## config.mk

```make
export PLATFORM = ihp-sg13g2
export DESIGN_NAME = basilisk_divide_iterate
export DESIGN_NICKNAME = d
export VERILOG_FILES = /design/src/rtl/basilisk_divide_iterate_pkg.sv /design/src/rtl/basilisk_divide_iterate_flow_stage.sv /design/src/rtl/basilisk_divide_iterate.sv
export SDC_FILE = /design/constraint.sdc
export NUM_CORES = 1
export LEC_CHECK = 0
export CAP_MARGIN = 20
export CORE_ASPECT_RATIO = 1.1
export CORE_MARGIN = 25
export CORE_UTILIZATION = 40
export DETAILED_ROUTE_END_ITERATION = 6
export DONT_BUFFER_PORTS = 1
export HOLD_SLACK_MARGIN = 0.15
export RECOVER_POWER = 50
export SLEW_MARGIN = 25
export SYNTH_ARGS = -nofsm -noshare
export SYNTH_HDL_FRONTEND = slang
export SYNTH_SLANG_ARGS = --single-unit
```

## constraint.sdc

```tcl
create_clock -name clk -period 2.8 [get_ports clk]
set_input_delay 0.14 -clock clk [delete_from_list [all_inputs] [get_ports clk]]
set_output_delay 0.14 -clock clk [all_outputs]
set_load 0.01 [all_outputs]
```

## src/rtl/basilisk_divide_iterate_pkg.sv

```systemverilog
// Shared types for the basilisk divide iterate stage: operand/result payloads, FSM states and the
// single restoring-division step used by the RUN loop.
package basilisk_divide_iterate_pkg;

  localparam int BASILISK_DIVIDE_QUOTIENT_WIDTH = 26;
  localparam int BASILISK_DIVIDE_MANT_WIDTH     = 24;

  typedef struct packed {
    logic nan;
    logic inf;
    logic zero;
    logic div_by_zero;
  } basilisk_divide_flags_t;

  typedef struct packed {
    logic                   sign;
    logic [9:0]             exponent;
    logic [23:0]            mant_a;
    logic [23:0]            mant_b;
    basilisk_divide_flags_t flags;
    logic [4:0]             dest_reg;
    logic [2:0]             round_mode;
  } basilisk_divide_command_t;

  typedef struct packed {
    logic                   sign;
    logic [9:0]             exponent;
    logic [25:0]            quotient;
    logic                   sticky;
    basilisk_divide_flags_t flags;
    logic [4:0]             dest_reg;
    logic [2:0]             round_mode;
  } basilisk_divide_result_t;

  typedef struct packed {
    logic        q_bit;
    logic [25:0] rem;
  } fpu_div_step_t;

  typedef enum logic [1:0] {
    IDLE = 2'd0,
    RUN  = 2'd1,
    DONE = 2'd2
  } basilisk_divide_state_t;

  // One restoring step: compare, conditionally subtract, then shift the partial remainder.
  function automatic fpu_div_step_t fpu_float_div_step(input logic [25:0] rem, input logic [23:0] div);
    fpu_div_step_t r;
    logic [25:0]   div_ext;
    div_ext = {2'b00, div};
    if (rem >= div_ext) begin
      r.q_bit = 1'b1;
      r.rem   = (rem - div_ext) << 1;
    end else begin
      r.q_bit = 1'b0;
      r.rem   = rem << 1;
    end
    return r;
  endfunction

endpackage

```

## src/rtl/basilisk_divide_iterate_flow_stage.sv

```systemverilog
// Output flow stage: MODE 0 is a wire-through, any other MODE is a full-throughput register slice.
// Latency 0 or 1 cycle; upstream ready follows downstream ready, or register-empty in register mode.
// Payload is held stable while dst_vld && !dst_rdy.
module basilisk_divide_iterate_flow_stage #(
  parameter int WIDTH = 8,
  parameter int MODE  = 1
) (
  input  logic             clk,
  input  logic             rst,
  input  logic             src_vld,
  output logic             src_rdy,
  input  logic [WIDTH-1:0] src_dat,
  output logic             dst_vld,
  input  logic             dst_rdy,
  output logic [WIDTH-1:0] dst_dat
);

  generate
    if (MODE == 0) begin : g_pass
      assign dst_vld = src_vld;
      assign dst_dat = src_dat;
      assign src_rdy = dst_rdy;
    end else begin : g_reg
      logic             vld_q;
      logic [WIDTH-1:0] dat_q;

      assign src_rdy = !vld_q || dst_rdy;
      assign dst_vld = vld_q;
      assign dst_dat = dat_q;

      always_ff @(posedge clk or negedge rst) begin
        if (!rst) begin
          vld_q <= 1'b0;
          dat_q <= '0;
        end else if (src_rdy) begin
          vld_q <= src_vld;
          if (src_vld) dat_q <= src_dat;
        end
      end
    end
  endgenerate

endmodule

```

## src/rtl/basilisk_divide_iterate.sv

```systemverilog
// Radix-2 restoring mantissa divider producing a raw 26-bit quotient plus sticky, one operation in flight.
// Latency 1 + 26/BITS_PER_CYCLE + 1 cycles (+1 with output register); specials go straight to DONE.
// Stalls in DONE under backpressure; BASILISK_DIVIDE_EARLY_EXIT_EN ends RUN once the remainder is zero.
module basilisk_divide_iterate
  import basilisk_divide_iterate_pkg::*;
#(
  parameter int BITS_PER_CYCLE       = 1,
  parameter int OUTPUT_REGISTER_MODE = 1
) (
  input  logic                     clk,
  input  logic                     rst,
  input  logic                     divide_exponent_command_vld,
  output logic                     divide_exponent_command_rdy,
  input  basilisk_divide_command_t divide_exponent_command_dat,
  output logic                     divide_operation_command_vld,
  input  logic                     divide_operation_command_rdy,
  output basilisk_divide_result_t  divide_operation_command_dat
);

  localparam int         QW       = BASILISK_DIVIDE_QUOTIENT_WIDTH;
  localparam logic [4:0] CNT_STEP = 5'(BITS_PER_CYCLE);
  localparam logic [4:0] CNT_LAST = 5'(QW);

  basilisk_divide_state_t state;
  logic [QW-1:0]          rem;
  logic [QW-1:0]          quot;
  logic [23:0]            div;
  logic [4:0]             cnt;
  logic [4:0]             cnt_next;
  logic [QW-1:0]          step_rem;
  logic [QW-1:0]          step_quot;
  fpu_div_step_t          step;

  logic                   sign;
  logic [9:0]             exponent;
  basilisk_divide_flags_t flags;
  logic [4:0]             dest_reg;
  logic [2:0]             round_mode;

  logic                    cmd_rdy;
  logic                    res_vld;
  logic                    res_rdy;
  basilisk_divide_result_t res_dat;
  logic                    handoff;

  assign divide_exponent_command_rdy = cmd_rdy;
  assign handoff  = divide_operation_command_vld && divide_operation_command_rdy;
  assign cnt_next = cnt + CNT_STEP;

  // BITS_PER_CYCLE restoring steps chained combinationally.
  always_comb begin
    step      = '0;
    step_rem  = rem;
    step_quot = quot;
    for (int i = 0; i < BITS_PER_CYCLE; i++) begin
      step      = fpu_float_div_step(step_rem, div);
      step_rem  = step.rem;
      step_quot = {step_quot[QW-2:0], step.q_bit};
    end
  end

  always_comb begin
    res_dat            = '0;
    res_dat.sign       = sign;
    res_dat.exponent   = exponent;
    res_dat.quotient   = quot;
    res_dat.sticky     = |rem;
    res_dat.flags      = flags;
    res_dat.dest_reg   = dest_reg;
    res_dat.round_mode = round_mode;
  end

  always_ff @(posedge clk or negedge rst) begin
    if (!rst) begin
      state      <= IDLE;
      rem        <= '0;
      quot       <= '0;
      div        <= '0;
      cnt        <= '0;
      sign       <= 1'b0;
      exponent   <= '0;
      flags      <= '0;
      dest_reg   <= '0;
      round_mode <= '0;
      cmd_rdy    <= 1'b0;
      res_vld    <= 1'b0;
    end else begin
      case (state)
        IDLE: begin
          if (cmd_rdy && divide_exponent_command_vld) begin
            cmd_rdy    <= 1'b0;
            sign       <= divide_exponent_command_dat.sign;
            exponent   <= divide_exponent_command_dat.exponent;
            flags      <= divide_exponent_command_dat.flags;
            dest_reg   <= divide_exponent_command_dat.dest_reg;
            round_mode <= divide_exponent_command_dat.round_mode;
            div        <= divide_exponent_command_dat.mant_b;
            quot       <= '0;
            cnt        <= '0;
            if (divide_exponent_command_dat.flags != '0) begin
              rem     <= '0;
              res_vld <= 1'b1;
              state   <= DONE;
            end else begin
              rem   <= {2'b00, divide_exponent_command_dat.mant_a};
              state <= RUN;
            end
          end else begin
            cmd_rdy <= 1'b1;
          end
        end
        RUN: begin
          rem  <= step_rem;
          quot <= step_quot;
          cnt  <= cnt_next;
          if (cnt_next == CNT_LAST) begin
            res_vld <= 1'b1;
            state   <= DONE;
          end
`ifdef BASILISK_DIVIDE_EARLY_EXIT_EN
          else if (step_rem == '0) begin
            // Remaining quotient bits would all be zero; place the retired bits at the top.
            quot    <= step_quot << (CNT_LAST - cnt_next);
            res_vld <= 1'b1;
            state   <= DONE;
          end
`endif
        end
        DONE: begin
          if (res_vld && res_rdy) res_vld <= 1'b0;
          // Leave only once the result has left the output stage, keeping one operation in flight.
          if (handoff) begin
            res_vld <= 1'b0;
            cmd_rdy <= 1'b1;
            state   <= IDLE;
          end
        end
        default: state <= IDLE;
      endcase
    end
  end

  basilisk_divide_iterate_flow_stage #(
    .WIDTH($bits(basilisk_divide_result_t)),
    .MODE (OUTPUT_REGISTER_MODE)
  ) u_out_stage (
    .clk     (clk),
    .rst     (rst),
    .src_vld (res_vld),
    .src_rdy (res_rdy),
    .src_dat (res_dat),
    .dst_vld (divide_operation_command_vld),
    .dst_rdy (divide_operation_command_rdy),
    .dst_dat (divide_operation_command_dat)
  );

endmodule

```

==> results of run 1 <==
[per-stage QoR]
step	hold slack [ns]	setup slack (ns)	util	area, µm²	instances
final	0.171	0.247	0.474	17600	940
after global routing	0.212	0.00217	0.474	17600	940
after CTS	-0.0730	0.187	0.472	17600	936
after detailed placement	0.269	0.215	0.399	14900	813
after global placement	0.271	0.333	0.399	14900	813
after floorplan	0.237	0.772	-	15300	830
[layout make-up]
| type | instances | area, µm² | area share |
|---|---|---|---|
| clock buffers | 49 | 1500 | 0.0853 |
| multi-input cells | 543 | 6360 | 0.361 |
| flip-flops and latches | 159 | 7790 | 0.442 |
| clock inverters | 1 | 5.44 | 0.000309 |
| inverters | 57 | 318 | 0.0180 |
| repair buffers | 131 | 1660 | 0.0941 |
[cells in the mapped netlist (all sizes together)]
cell type / n
dfrbpq: 159
mux2: 99
buf: 71
a21oi: 57
inv: 57
o21ai: 46
nor2: 42
a22oi: 35
nor3: 34
nand2b: 29
nor2b: 28
nand2: 26
xnor2: 21
a221oi: 20
nand3: 20
nor4: 18
nand4: 13
nand3b: 11
xor2: 9
or2: 8
a21o: 6
and2: 5
and4: 5
or3: 4
or4: 4
and3: 3
[critical path, delay by kind of cell (launching register included)]
| family | cells | cell delay [ns] |
|---|---|---|
| and+or+nand+nor | 4 | 0.64 |
| AOI/OAI and AO/OA | 6 | 1.30 |
| DFF | 1 | 0.28 |
| buffers and inverters | 2 | 0.21 |
[cells by family after synthesis]
logic type / after synthesis
DFF: 159
buffers and inverters: 128
AOI/OAI and AO/OA: 164
muxes: 99
and+or+nand+nor: 250
xor gates and xnor gates: 30
[per-layer routing]
metal,up-vias,GRT usage
Metal5,-,0
Metal4,2,0
Metal1,3253,-
Metal2,2868,0.159
Metal3,53,0.109
[path summary, 6_finish.rpt]
path	startpoint	end	slack (ns)	cells past startpoint
max in group asynchronous	rst	rem[20]$_DFFE_PN0P_	0.89	2
hold reg to reg	res_vld$_DFFE_PN0P_	u_out_stage.dst_vld$_DFFE_PN0P_	0.29	1
min in group asynchronous	rst	div[5]$_DFFE_PN0P_	0.88	1
setup reg to reg	rem[1]$_DFFE_PN0P_	rem[2]$_DFFE_PN0P_	0.25	12
hold / removal	divide_exponent_command_dat[52]	rem[16]$_DFFE_PN0P_	0.17	4
setup / recovery	rem[1]$_DFFE_PN0P_	rem[2]$_DFFE_PN0P_	0.25	12
[power breakdown]
group | total, W | switching [W] | internal, W
combinational | 0.00226 | 0.00110 | 0.00116
sequential | 0.00446 | 0.000474 | 0.00399
clock | 0.00246 | 0.000767 | 0.00169
total | 0.00919 | 0.00234 | 0.00684
[what timing repair did]
action                                  in CTS  in global routing
gates resized for setup                      0                  1
hold buffers                                73                  2
endpoints found under the setup margin       0                 13
setup buffers                                0                  2
hold endpoints to repair                   235                139
==> flow_results.xml, run 1 <==
<?xml version="1.0" encoding="UTF-8"?>
<metrics>
  <group name="outcome">
    <metric name="status" unit="">finished with violations</metric>
    <metric name="failed_checks" unit="">max-fanout violations</metric>
  </group>
  <group name="layout">
    <metric name="fillerInstances" unit="">2048</metric>
    <metric name="largest_register_ffs" unit="">50</metric>
    <metric name="mostFrequentLayoutCells" unit="">sg13g2_dfrbpq_1, sg13g2_mux2_1, sg13g2_dlygate4sd3_1</metric>
    <metric name="nNetsFinal" unit="">1016</metric>
    <metric name="most_frequent_standard_cell_in_the_layout_excluding_fill_and_tap_cells" unit="">sg13g2_dfrbpq_1</metric>
    <metric name="antenna_cells" unit="">0</metric>
    <metric name="post_route_cells_drive_above_1_share" unit="">0.0840</metric>
    <metric name="area.growth.synth_to_final" unit="%">15.5</metric>
  </group>
  <group name="yosys">
    <metric name="yosys_register_bits" unit="">159</metric>
    <metric name="yosys_warnings" unit="">1</metric>
    <metric name="synthTopCellsByArea" unit="">sg13g2_dfrbpq_1, sg13g2_mux2_1, sg13g2_a21oi_1</metric>
    <metric name="synth_simple_gate_area_share" unit="">0.159</metric>
    <metric name="muxShareOfSynthArea" unit="">0.118</metric>
    <metric name="count_of_unique_library_cells_instantiated_by_yosys" unit="">40</metric>
    <metric name="share_of_the_synthesized_area_in_compound_gates_ao_oa_aoi_oai" unit="">0.110</metric>
    <metric name="post_synth_inst_count" unit="">830</metric>
    <metric name="post_synth.cell_area_avg" unit="µm²">18.4</metric>
    <metric name="synthesis.area" unit="µm²">15300</metric>
    <metric name="synth-xor-area-share" unit="">0.0285</metric>
    <metric name="synth_top_area_frac" unit="">0.510</metric>
    <metric name="synth_comb_area_leader" unit="">simple AND/OR/NAND/NOR gates</metric>
    <metric name="synth_fp_nets" unit="">905</metric>
    <metric name="synth_seq_area_share" unit="">0.510</metric>
    <metric name="post-synth-top-area-cell" unit="">sg13g2_dfrbpq_1</metric>
  </group>
  <group name="placed_design">
    <metric name="hpwl" unit="µm">21800</metric>
    <metric name="gp_routability_congestion" unit="">0.535</metric>
    <metric name="port-buffer-count" unit="">0</metric>
  </group>
  <group name="clocking">
    <metric name="numCtsBuffers" unit="">49</metric>
    <metric name="cts_htree_levels" unit="">5</metric>
    <metric name="clkTransAtPathRegs" unit="ns">0.03</metric>
    <metric name="max-clock-path-buffers" unit="">3</metric>
    <metric name="tritoncts" unit="">built</metric>
    <metric name="clock_network_latency_to_the_later_pin_of_the_worst_skew_pair" unit="ns">0.37</metric>
    <metric name="cts.sinks" unit="">159</metric>
    <metric name="cts_root_buf" unit="">sg13g2_buf_8</metric>
  </group>
  <group name="detailed_routing">
    <metric name="route.top_layer_used" unit="">Metal5</metric>
    <metric name="detailroute.wirelength.metal4" unit="µm">196</metric>
    <metric name="postRouteWirelength" unit="µm">30200</metric>
    <metric name="wl_metal3" unit="µm">13800</metric>
    <metric name="vias" unit="">6176</metric>
    <metric name="drc_violation_count_after_routing" unit="">0</metric>
    <metric name="antenna_left" unit="">0</metric>
    <metric name="metal2Wirelength" unit="µm">16200</metric>
    <metric name="detailedRoute.firstPassIterationCount" unit="">4</metric>
    <metric name="wl_per_cell" unit="µm">32.1</metric>
    <metric name="drt-initial-drc-count" unit="">220</metric>
    <metric name="drt-vias-per-instance" unit="">6.57</metric>
  </group>
  <group name="timing">
    <metric name="number_of_max_fanout_violations_in_the_final_report" unit="">3</metric>
    <metric name="post-route-min-period" unit="ns">2.55</metric>
    <metric name="tns" unit="ns">0</metric>
    <metric name="rel_slew_slack" unit="">0.617</metric>
    <metric name="timing_hold_violations_final" unit="">0</metric>
    <metric name="worst_clock_skew" unit="ns">0.0181</metric>
    <metric name="final_setup_vio_count" unit="">0</metric>
    <metric name="drv_slew" unit="">0</metric>
    <metric name="tightest_slew" unit="ns">0.960</metric>
    <metric name="final.period_utilization" unit="">0.912</metric>
    <metric name="rsz0062_at_grt" unit="">false</metric>
    <metric name="clock.fmax" unit="GHz">0.392</metric>
  </group>
  <group name="setup_path">
    <metric name="slowest_delay" unit="ns">0.29</metric>
    <metric name="crit_path_top_delay_cell" unit="">sg13g2_a221oi_1</metric>
    <metric name="path_class" unit="">reg -&gt; reg</metric>
    <metric name="worstPathMaxFanout" unit="">6</metric>
    <metric name="critPathRequiredTime" unit="ns">3.04</metric>
    <metric name="worst-endpoint-arrival" unit="ns">2.79</metric>
    <metric name="critical_path.startpoint_type" unit="">flip-flop</metric>
    <metric name="worstSetupEndpointType" unit="">flip-flop</metric>
    <metric name="worstPathCellList" unit="">inv_4 &gt; o21ai_1 &gt; a221oi_1 &gt; or3_1 &gt; a221oi_1 &gt; o21ai_1 &gt; a221oi_1 &gt; o21ai_1 &gt; and3_1 &gt; buf_1 &gt; nor4_1 &gt; nor3_1</metric>
  </group>
  <group name="power">
    <metric name="p_leak" unit="nW">1360</metric>
    <metric name="worst_ir_drop_vdd" unit="mV">6.79</metric>
    <metric name="design_power_total" unit="W">0.00919</metric>
    <metric name="powerDensity" unit="nW/µm²">521</metric>
  </group>
  <group name="global_routing">
    <metric name="grt_overflow_total" unit="">0</metric>
    <metric name="grt_use_total" unit="">0.0658</metric>
    <metric name="grt_antenna_before_repair" unit="">0</metric>
    <metric name="largest_net_degree_at_the_start_of_global_routing" unit="">160</metric>
    <metric name="first_pass_grt_wire_length" unit="µm">45800</metric>
    <metric name="first_global_vias" unit="">6495</metric>
  </group>
  <group name="die">
    <metric name="die_height" unit="µm">255</metric>
    <metric name="floorplan.tapcells" unit="">0</metric>
    <metric name="ios" unit="">127</metric>
    <metric name="floorplan.initialDensity" unit="">0.410</metric>
    <metric name="row_count" unit="">53</metric>
    <metric name="design.core.area" unit="µm²">37200</metric>
    <metric name="design.die.area" unit="µm²">60200</metric>
    <metric name="die_width" unit="µm">236</metric>
  </group>
  <group name="flow_run">
    <metric name="drv_cap" unit="">0</metric>
  </group>
  <group name="min_path">
    <metric name="hold_removal_path_class" unit="">in -&gt; reg</metric>
  </group>
</metrics>
(Power assumes the default switching activity.)
==> run 2: changes to the inputs <==
- BUFFER_PORTS_ARGS: default -> -buffer_cell sg13g2_buf_2
- CELL_PAD_IN_SITES_DETAIL_PLACEMENT: default -> 1
- CELL_PAD_IN_SITES_GLOBAL_PLACEMENT: default -> 1
- DONT_BUFFER_PORTS: 1 -> default
- PLACE_DENSITY_LB_ADDON: default -> 0.1
==> run 2 against run 1 <==
Against the previous run:
- the run still ends with max-fanout violations unresolved
- via count grew 13%
- fmax grew 1.6%
- clock power is essentially flat
- final cell count grew 16%
- routed wire length grew 17%
- sequential power shrank 2%
- utilization grew 3.3 points
- global-route usage grew 1.2 points
- critical path type unchanged
- critical endpoint is now rem[10]$_DFFE_PN0P_
- largest cell class unchanged
- largest power group unchanged
==> flow_results.xml, run 2 (synthesis gave the netlist of run 1 again) <==
<?xml version="1.0" encoding="UTF-8"?>
<metrics>
  <group name="outcome">
    <metric name="status" unit="">finished with violations</metric>
    <metric name="failed_checks" unit="">max-fanout violations</metric>
  </group>
  <group name="global_routing">
    <metric name="grt_antenna_before_repair" unit="">0</metric>
    <metric name="grt_util_metal2" unit="">0.194</metric>
    <metric name="busiest_layer" unit="">Metal2</metric>
    <metric name="grt_use_total" unit="">0.0777</metric>
    <metric name="grt_use_metal3" unit="">0.123</metric>
    <metric name="first_pass_grt_wire_length" unit="µm">54500</metric>
    <metric name="largest_net_degree_at_the_start_of_global_routing" unit="">17</metric>
    <metric name="first_global_vias" unit="">7592</metric>
    <metric name="grt_overflow_total" unit="">0</metric>
    <metric name="grt_util_metal4" unit="">0.000432</metric>
  </group>
  <group name="placed_design">
    <metric name="gp_routability_congestion" unit="">0.557</metric>
    <metric name="hpwl" unit="µm">26700</metric>
    <metric name="port-buffer-count" unit="">126</metric>
    <metric name="placed_cells" unit="">966</metric>
    <metric name="detailed_place.area" unit="µm²">16200</metric>
  </group>
  <group name="detailed_routing">
    <metric name="postRouteWirelength" unit="µm">35300</metric>
    <metric name="drt-vias-per-instance" unit="">6.37</metric>
    <metric name="detailedRoute.firstPassIterationCount" unit="">4</metric>
    <metric name="drc_violation_count_after_routing" unit="">0</metric>
    <metric name="antenna_left" unit="">0</metric>
    <metric name="drt-initial-drc-count" unit="">299</metric>
    <metric name="vias" unit="">6958</metric>
    <metric name="wl_per_cell" unit="µm">32.4</metric>
  </group>
  <group name="die">
    <metric name="row_count" unit="">53</metric>
    <metric name="floorplan.tapcells" unit="">0</metric>
    <metric name="floorplan.initialDensity" unit="">0.410</metric>
    <metric name="design.core.area" unit="µm²">37200</metric>
    <metric name="die_width" unit="µm">236</metric>
    <metric name="ios" unit="">127</metric>
    <metric name="design.die.area" unit="µm²">60200</metric>
    <metric name="die_height" unit="µm">255</metric>
  </group>
  <group name="setup_path">
    <metric name="critical_path.startpoint_type" unit="">flip-flop</metric>
    <metric name="critPathRequiredTime" unit="ns">3.04</metric>
    <metric name="path_class" unit="">reg -&gt; reg</metric>
    <metric name="worst_r2r_endpoint" unit="">rem[10]$_DFFE_PN0P_</metric>
    <metric name="worst-endpoint-arrival" unit="ns">2.76</metric>
    <metric name="worstPathMaxFanout" unit="">8</metric>
    <metric name="crit_path_top_delay_cell" unit="">sg13g2_a221oi_1</metric>
    <metric name="timing.reg2reg.setup_slack" unit="ns">0.29</metric>
    <metric name="worstPathCellList" unit="">inv_4 &gt; o21ai_1 &gt; a221oi_1 &gt; or3_1 &gt; a221oi_1 &gt; o21ai_1 &gt; a221oi_1 &gt; o21ai_1 &gt; and3_1 &gt; buf_1 &gt; or4_1 &gt; nand4_1</metric>
    <metric name="worstSetupEndpointType" unit="">flip-flop</metric>
    <metric name="slowest_delay" unit="ns">0.30</metric>
    <metric name="worst_r2r_path_depth" unit="">12</metric>
    <metric name="crit-reg2reg-launch" unit="">rem[1]$_DFFE_PN0P_</metric>
  </group>
  <group name="power">
    <metric name="p_leak" unit="nW">1190</metric>
    <metric name="design_power_total" unit="W">0.00942</metric>
    <metric name="powerDensity" unit="nW/µm²">499</metric>
    <metric name="worst_ir_drop_vdd" unit="mV">4.39</metric>
  </group>
  <group name="timing">
    <metric name="tns" unit="ns">0</metric>
    <metric name="clock.fmax" unit="GHz">0.398</metric>
    <metric name="worst_clock_skew" unit="ns">0.00766</metric>
    <metric name="tightest_slew" unit="ns">0.613</metric>
    <metric name="timing_hold_violations_final" unit="">0</metric>
    <metric name="number_of_max_fanout_violations_in_the_final_report" unit="">1</metric>
    <metric name="post-route-min-period" unit="ns">2.51</metric>
    <metric name="final_setup_vio_count" unit="">0</metric>
    <metric name="rel_slew_slack" unit="">0.755</metric>
    <metric name="rsz0062_at_grt" unit="">false</metric>
    <metric name="final.period_utilization" unit="">0.898</metric>
    <metric name="drv_slew" unit="">0</metric>
  </group>
  <group name="layout">
    <metric name="post_route_cells_drive_above_1_share" unit="">0.135</metric>
    <metric name="mostFrequentLayoutCells" unit="">sg13g2_dfrbpq_1, sg13g2_buf_1, sg13g2_mux2_1</metric>
    <metric name="cell_area_after_layout" unit="µm²">18900</metric>
    <metric name="stdcell_count" unit="">1092</metric>
    <metric name="most_frequent_standard_cell_in_the_layout_excluding_fill_and_tap_cells" unit="">sg13g2_dfrbpq_1</metric>
    <metric name="largest_register_ffs" unit="">50</metric>
    <metric name="area.growth.synth_to_final" unit="%">23.5</metric>
    <metric name="nNetsFinal" unit="">1168</metric>
    <metric name="fillerInstances" unit="">2378</metric>
    <metric name="antenna_cells" unit="">0</metric>
  </group>
  <group name="clocking">
    <metric name="cts_root_buf" unit="">sg13g2_buf_8</metric>
    <metric name="cts.sinks" unit="">159</metric>
    <metric name="clock_network_latency_to_the_later_pin_of_the_worst_skew_pair" unit="ns">0.37</metric>
    <metric name="clkTransAtPathRegs" unit="ns">0.03</metric>
    <metric name="cts_htree_levels" unit="">5</metric>
    <metric name="numCtsBuffers" unit="">49</metric>
    <metric name="max-clock-path-buffers" unit="">3</metric>
    <metric name="tritoncts" unit="">built</metric>
  </group>
  <group name="flow_run">
    <metric name="drv_cap" unit="">0</metric>
  </group>
  <group name="min_path">
    <metric name="hold-path-cell-count" unit="">2</metric>
    <metric name="min_delay_worst_endpoint" unit="">u_out_stage.dst_dat[12]$_DFFE_PN0P_</metric>
    <metric name="worstHoldStart" unit="">u_out_stage.dst_dat[12]$_DFFE_PN0P_</metric>
    <metric name="hold_removal_path_class" unit="">reg -&gt; reg</metric>
  </group>
</metrics>
## run 2: where the power goes
group          internal (W)  total [W]  switching (W)
registers           0.00398    0.00439       0.000413
logic               0.00125    0.00255        0.00130
clock network       0.00169    0.00248       0.000780
total               0.00693    0.00942        0.00249
## run 2: worst max-delay path, delay by kind of cell (launching register included)
family                 cells  cell delay [ns]
AO/OA/AOI/OAI              6             1.24
AND/OR/NAND/NOR            4             0.63
flip-flops                 1             0.27
buffers and inverters      2             0.23
## run 2: layout make-up
class	instances	area, µm²	share of cell area
Sequential cell	159	7790	0.413
Clock inverter	1	5.44	0.000289
Inverter	57	318	0.0168
Clock buffer	49	1500	0.0798
Timing Repair Buffer	283	2880	0.153
Multi-Input combinational cell	543	6360	0.337
## run 2: worst max-delay path by stage
stage,end,from
after floorplan,rem[19]$_DFFE_PN0P_,rem[3]$_DFFE_PN0P_
after global placement,rem[3]$_DFFE_PN0P_,div[0]$_DFFE_PN0P_
after detailed placement,rem[3]$_DFFE_PN0P_,rem[5]$_DFFE_PN0P_
after CTS,rem[3]$_DFFE_PN0P_,rem[5]$_DFFE_PN0P_
after global routing,rem[10]$_DFFE_PN0P_,rem[5]$_DFFE_PN0P_
final,rem[10]$_DFFE_PN0P_,rem[1]$_DFFE_PN0P_
## run 2: layer usage
metal / routed length (µm) / vias to the layer above / share of wire
Metal1: - / 3557 / -
Metal2: 19300 / 3330 / 0.55
Metal3: 15500 / 71 / 0.44
Metal4: 483 / 0 / 0.014
Metal5: 0 / - / 0
## run 2: what timing repair did
action | CTS | global route
endpoints found under the hold margin | 80 | 0
endpoints found under the setup margin | 0 | 10
hold buffers | 74 | 0
setup buffers | 0 | 2
resized for setup | 0 | 1
## run 2: stage by stage
stage / util / worst slack, ns / hold WS, ns
2_1_floorplan: - / 0.772 / 0.237
4_1_cts: 0.509 / 0.133 / 0.292
3_5_place_dp: 0.436 / 0.142 / 0.286
3_3_place_gp: 0.436 / 0.305 / 0.283
6_report: 0.507 / 0.286 / 0.289
5_1_grt: 0.507 / 0.0319 / 0.299
==> run 3: changes to the inputs <==
- CORE_MARGIN: 25 -> default
- clock period: 2.8 -> 2.1 ns (I/O delays scaled with it)
==> run 3 against run 2 <==
Against the previous run:
- the flow finishes with violations (max-fanout violations, negative setup slack)
- highest routed layer unchanged
- die area shrank 12%
- hold slack improved by 0.0017 ns
- critical path depth increased by 2
- routed wire length fell by 0.67%
- worst setup slack worse by 0.30 ns
- clock power increased by 33%
- power up 38%
==> flow_results.xml, run 3 (synthesis gave the netlist of run 1 again) <==
<?xml version="1.0" encoding="UTF-8"?>
<metrics>
  <group name="clocking">
    <metric name="cts_root_buf" unit="">sg13g2_buf_8</metric>
    <metric name="clkTransAtPathRegs" unit="ns">0.03</metric>
    <metric name="cts.sinks" unit="">159</metric>
    <metric name="tritoncts" unit="">built</metric>
    <metric name="max-clock-path-buffers" unit="">3</metric>
    <metric name="clock_network_latency_to_the_later_pin_of_the_worst_skew_pair" unit="ns">0.37</metric>
    <metric name="cts_htree_levels" unit="">5</metric>
    <metric name="numCtsBuffers" unit="">49</metric>
  </group>
  <group name="global_routing">
    <metric name="first_global_vias" unit="">7911</metric>
    <metric name="largest_net_degree_at_the_start_of_global_routing" unit="">17</metric>
    <metric name="grt_overflow_total" unit="">0</metric>
    <metric name="grt_antenna_before_repair" unit="">0</metric>
    <metric name="grt_use_total" unit="">0.0880</metric>
    <metric name="first_pass_grt_wire_length" unit="µm">54900</metric>
  </group>
  <group name="detailed_routing">
    <metric name="detailedRoute.firstPassIterationCount" unit="">4</metric>
    <metric name="postRouteWirelength" unit="µm">35100</metric>
    <metric name="wl_per_cell" unit="µm">30.2</metric>
    <metric name="drc_violation_count_after_routing" unit="">0</metric>
    <metric name="vias" unit="">7211</metric>
    <metric name="antenna_left" unit="">0</metric>
    <metric name="drt-vias-per-instance" unit="">6.20</metric>
    <metric name="drt-initial-drc-count" unit="">352</metric>
  </group>
  <group name="timing">
    <metric name="worst_clock_skew" unit="ns">0.00787</metric>
    <metric name="final_setup_vio_count" unit="">2</metric>
    <metric name="rsz0062_at_grt" unit="">true</metric>
    <metric name="timing_hold_violations_final" unit="">0</metric>
    <metric name="post-route-min-period" unit="ns">2.12</metric>
    <metric name="tns" unit="ns">-0.0256</metric>
    <metric name="final.setup.worst_slack" unit="ns">-0.0179</metric>
    <metric name="clock.fmax" unit="GHz">0.472</metric>
    <metric name="number_of_max_fanout_violations_in_the_final_report" unit="">1</metric>
    <metric name="rel_slew_slack" unit="">0.861</metric>
    <metric name="tightest_slew" unit="ns">0.349</metric>
    <metric name="drv_slew" unit="">0</metric>
    <metric name="final.period_utilization" unit="">1.01</metric>
  </group>
  <group name="layout">
    <metric name="stdcell_count" unit="">1163</metric>
    <metric name="area.growth.synth_to_final" unit="%">28.6</metric>
    <metric name="antenna_cells" unit="">0</metric>
    <metric name="final_core_util" unit="">0.528</metric>
    <metric name="nNetsFinal" unit="">1239</metric>
    <metric name="mostFrequentLayoutCells" unit="">sg13g2_buf_1, sg13g2_dfrbpq_1, sg13g2_buf_2</metric>
    <metric name="ff_latch_area" unit="µm²">7800</metric>
    <metric name="post_route_cells_drive_above_1_share" unit="">0.176</metric>
    <metric name="largest_register_ffs" unit="">50</metric>
    <metric name="fillerInstances" unit="">2381</metric>
    <metric name="multi_input_logic_area" unit="µm²">6500</metric>
    <metric name="most_frequent_standard_cell_in_the_layout_excluding_fill_and_tap_cells" unit="">sg13g2_buf_1</metric>
  </group>
  <group name="power">
    <metric name="power.share.clock" unit="">0.255</metric>
    <metric name="worst_ir_drop_vdd" unit="mV">11.8</metric>
    <metric name="powerDensity" unit="nW/µm²">660</metric>
    <metric name="design_power_total" unit="W">0.0130</metric>
    <metric name="p_int" unit="W">0.00947</metric>
    <metric name="p_sw" unit="W">0.00348</metric>
    <metric name="sequentialPowerShare" unit="">0.447</metric>
    <metric name="swShare" unit="">0.269</metric>
    <metric name="p_leak" unit="nW">1140</metric>
    <metric name="pwr-share-comb" unit="">0.298</metric>
  </group>
  <group name="die">
    <metric name="floorplan.initialDensity" unit="">0.410</metric>
    <metric name="die_height" unit="µm">240</metric>
    <metric name="design.die.area" unit="µm²">53100</metric>
    <metric name="design.core.area" unit="µm²">37200</metric>
    <metric name="floorplan.tapcells" unit="">0</metric>
    <metric name="ios" unit="">127</metric>
    <metric name="die_width" unit="µm">221</metric>
    <metric name="row_count" unit="">53</metric>
  </group>
  <group name="setup_path">
    <metric name="worstPathMaxFanout" unit="">4</metric>
    <metric name="timing.reg2reg.setup_slack" unit="ns">-0.02</metric>
    <metric name="path_class" unit="">reg -&gt; reg</metric>
    <metric name="critPathRequiredTime" unit="ns">2.34</metric>
    <metric name="setup.worst_path.start" unit="">div[0]$_DFFE_PN0P_</metric>
    <metric name="crit-reg2reg-launch" unit="">div[0]$_DFFE_PN0P_</metric>
    <metric name="worstSetupEndpointType" unit="">flip-flop</metric>
    <metric name="critical_path.startpoint_type" unit="">flip-flop</metric>
    <metric name="worst_r2r_path_depth" unit="">14</metric>
    <metric name="worst_r2r_endpoint" unit="">rem[21]$_DFFE_PN0P_</metric>
    <metric name="worst-endpoint-arrival" unit="ns">2.36</metric>
  </group>
  <group name="min_path">
    <metric name="hold-path-cell-count" unit="">3</metric>
    <metric name="worstHoldStart" unit="">divide_exponent_command_dat[16]</metric>
    <metric name="hold_removal_path_class" unit="">in -&gt; reg</metric>
    <metric name="min_delay_worst_endpoint" unit="">div[4]$_DFFE_PN0P_</metric>
  </group>
  <group name="placed_design">
    <metric name="hpwl" unit="µm">26200</metric>
    <metric name="port-buffer-count" unit="">126</metric>
    <metric name="placed_cells" unit="">1024</metric>
    <metric name="gp_routability_congestion" unit="">0.497</metric>
  </group>
  <group name="outcome">
    <metric name="failed_checks" unit="">max-fanout violations, negative setup slack</metric>
    <metric name="status" unit="">finished with violations</metric>
  </group>
  <group name="flow_run">
    <metric name="drv_cap" unit="">0</metric>
  </group>
</metrics>
==> run 3: cell types whose count changed in the layout (fill, tap and decap cells not counted), sizes merged <==
cell         previous run  this run
dlygate4sd3            74        73
buf                   258       330
==> run 3: worst max-delay path by stage <==
| stage | endpoint | slack (ns) | depth (start not counted) |
|---|---|---|---|
| after floorplan | rem[19]$_DFFE_PN0P_ | 0.07 | 13 |
| after global placement | rem[12]$_DFFE_PN0P_ | 0.04 | 13 |
| after detailed placement | rem[14]$_DFFE_PN0P_ | -0.07 | 12 |
| after CTS | rem[21]$_DFFE_PN0P_ | 0.003 | 15 |
| after global routing | rem[4]$_DFFE_PN0P_ | -0.16 | 15 |
| final | rem[21]$_DFFE_PN0P_ | -0.02 | 14 |
==> run 3: layout make-up <==
cell class                      count  area share
Timing Repair Buffer              354       0.179
Sequential cell                   159       0.397
Clock buffer                       49      0.0766
Clock inverter                      1    0.000277
Inverter                           57      0.0162
Multi-Input combinational cell    543       0.331
==> run 3: metal layers <==
layer   track usage  routed length (µm)
Metal5            0                   0
Metal4     0.000488                 426
Metal3        0.137               15100
Metal2        0.222               19500
==> run 3: repair_timing <==
item | 4_1_cts | 5_1_grt
resized for setup | 5 | 33
setup buffers | 9 | 8
setup endpoints to repair | 23 | 26
hold endpoints to repair | 76 | 0
pin swaps | 10 | 48
hold buffers | 73 | 0
==> run 3: worst max-delay path, cell delays in order, from the launching register on <==
cell	delay (ns)
sg13g2_dfrbpq_2	0.19
sg13g2_nor2b_2	0.13
sg13g2_a221oi_1	0.09
sg13g2_a221oi_1	0.21
sg13g2_or3_1	0.14
sg13g2_a221oi_1	0.08
sg13g2_buf_2	0.11
sg13g2_o21ai_1	0.13
sg13g2_buf_1	0.10
sg13g2_buf_1	0.12
sg13g2_a21oi_1	0.09
sg13g2_o21ai_1	0.12
sg13g2_nand4_1	0.23
sg13g2_nand4_1	0.11
sg13g2_and4_1	0.16
==> run 3: per-stage QoR <==
step                hold slack, ns  setup slack, ns  area [µm²]
floorplan                    0.202           0.0720       15300
global placement             0.290           0.0352       16600
detailed placement           0.287          -0.0675       16600
CTS                          0.175          0.00283       19400
global route                 0.263           -0.156       19600
finish                       0.291          -0.0179       19600
==> run 3: power groups by stage <==
stage | Sequential [W] | Clock, W | Combinational, W
5_1_grt | 0.00587 | 0.00348 | 0.00421
3_3_place_gp | 0.00577 | 0 | 0.00347
3_5_place_dp | 0.00581 | 0 | 0.00358
6_report | 0.00578 | 0.00331 | 0.00386
2_1_floorplan | 0.00564 | 0 | 0.00271
4_1_cts | 0.00579 | 0.00334 | 0.00373
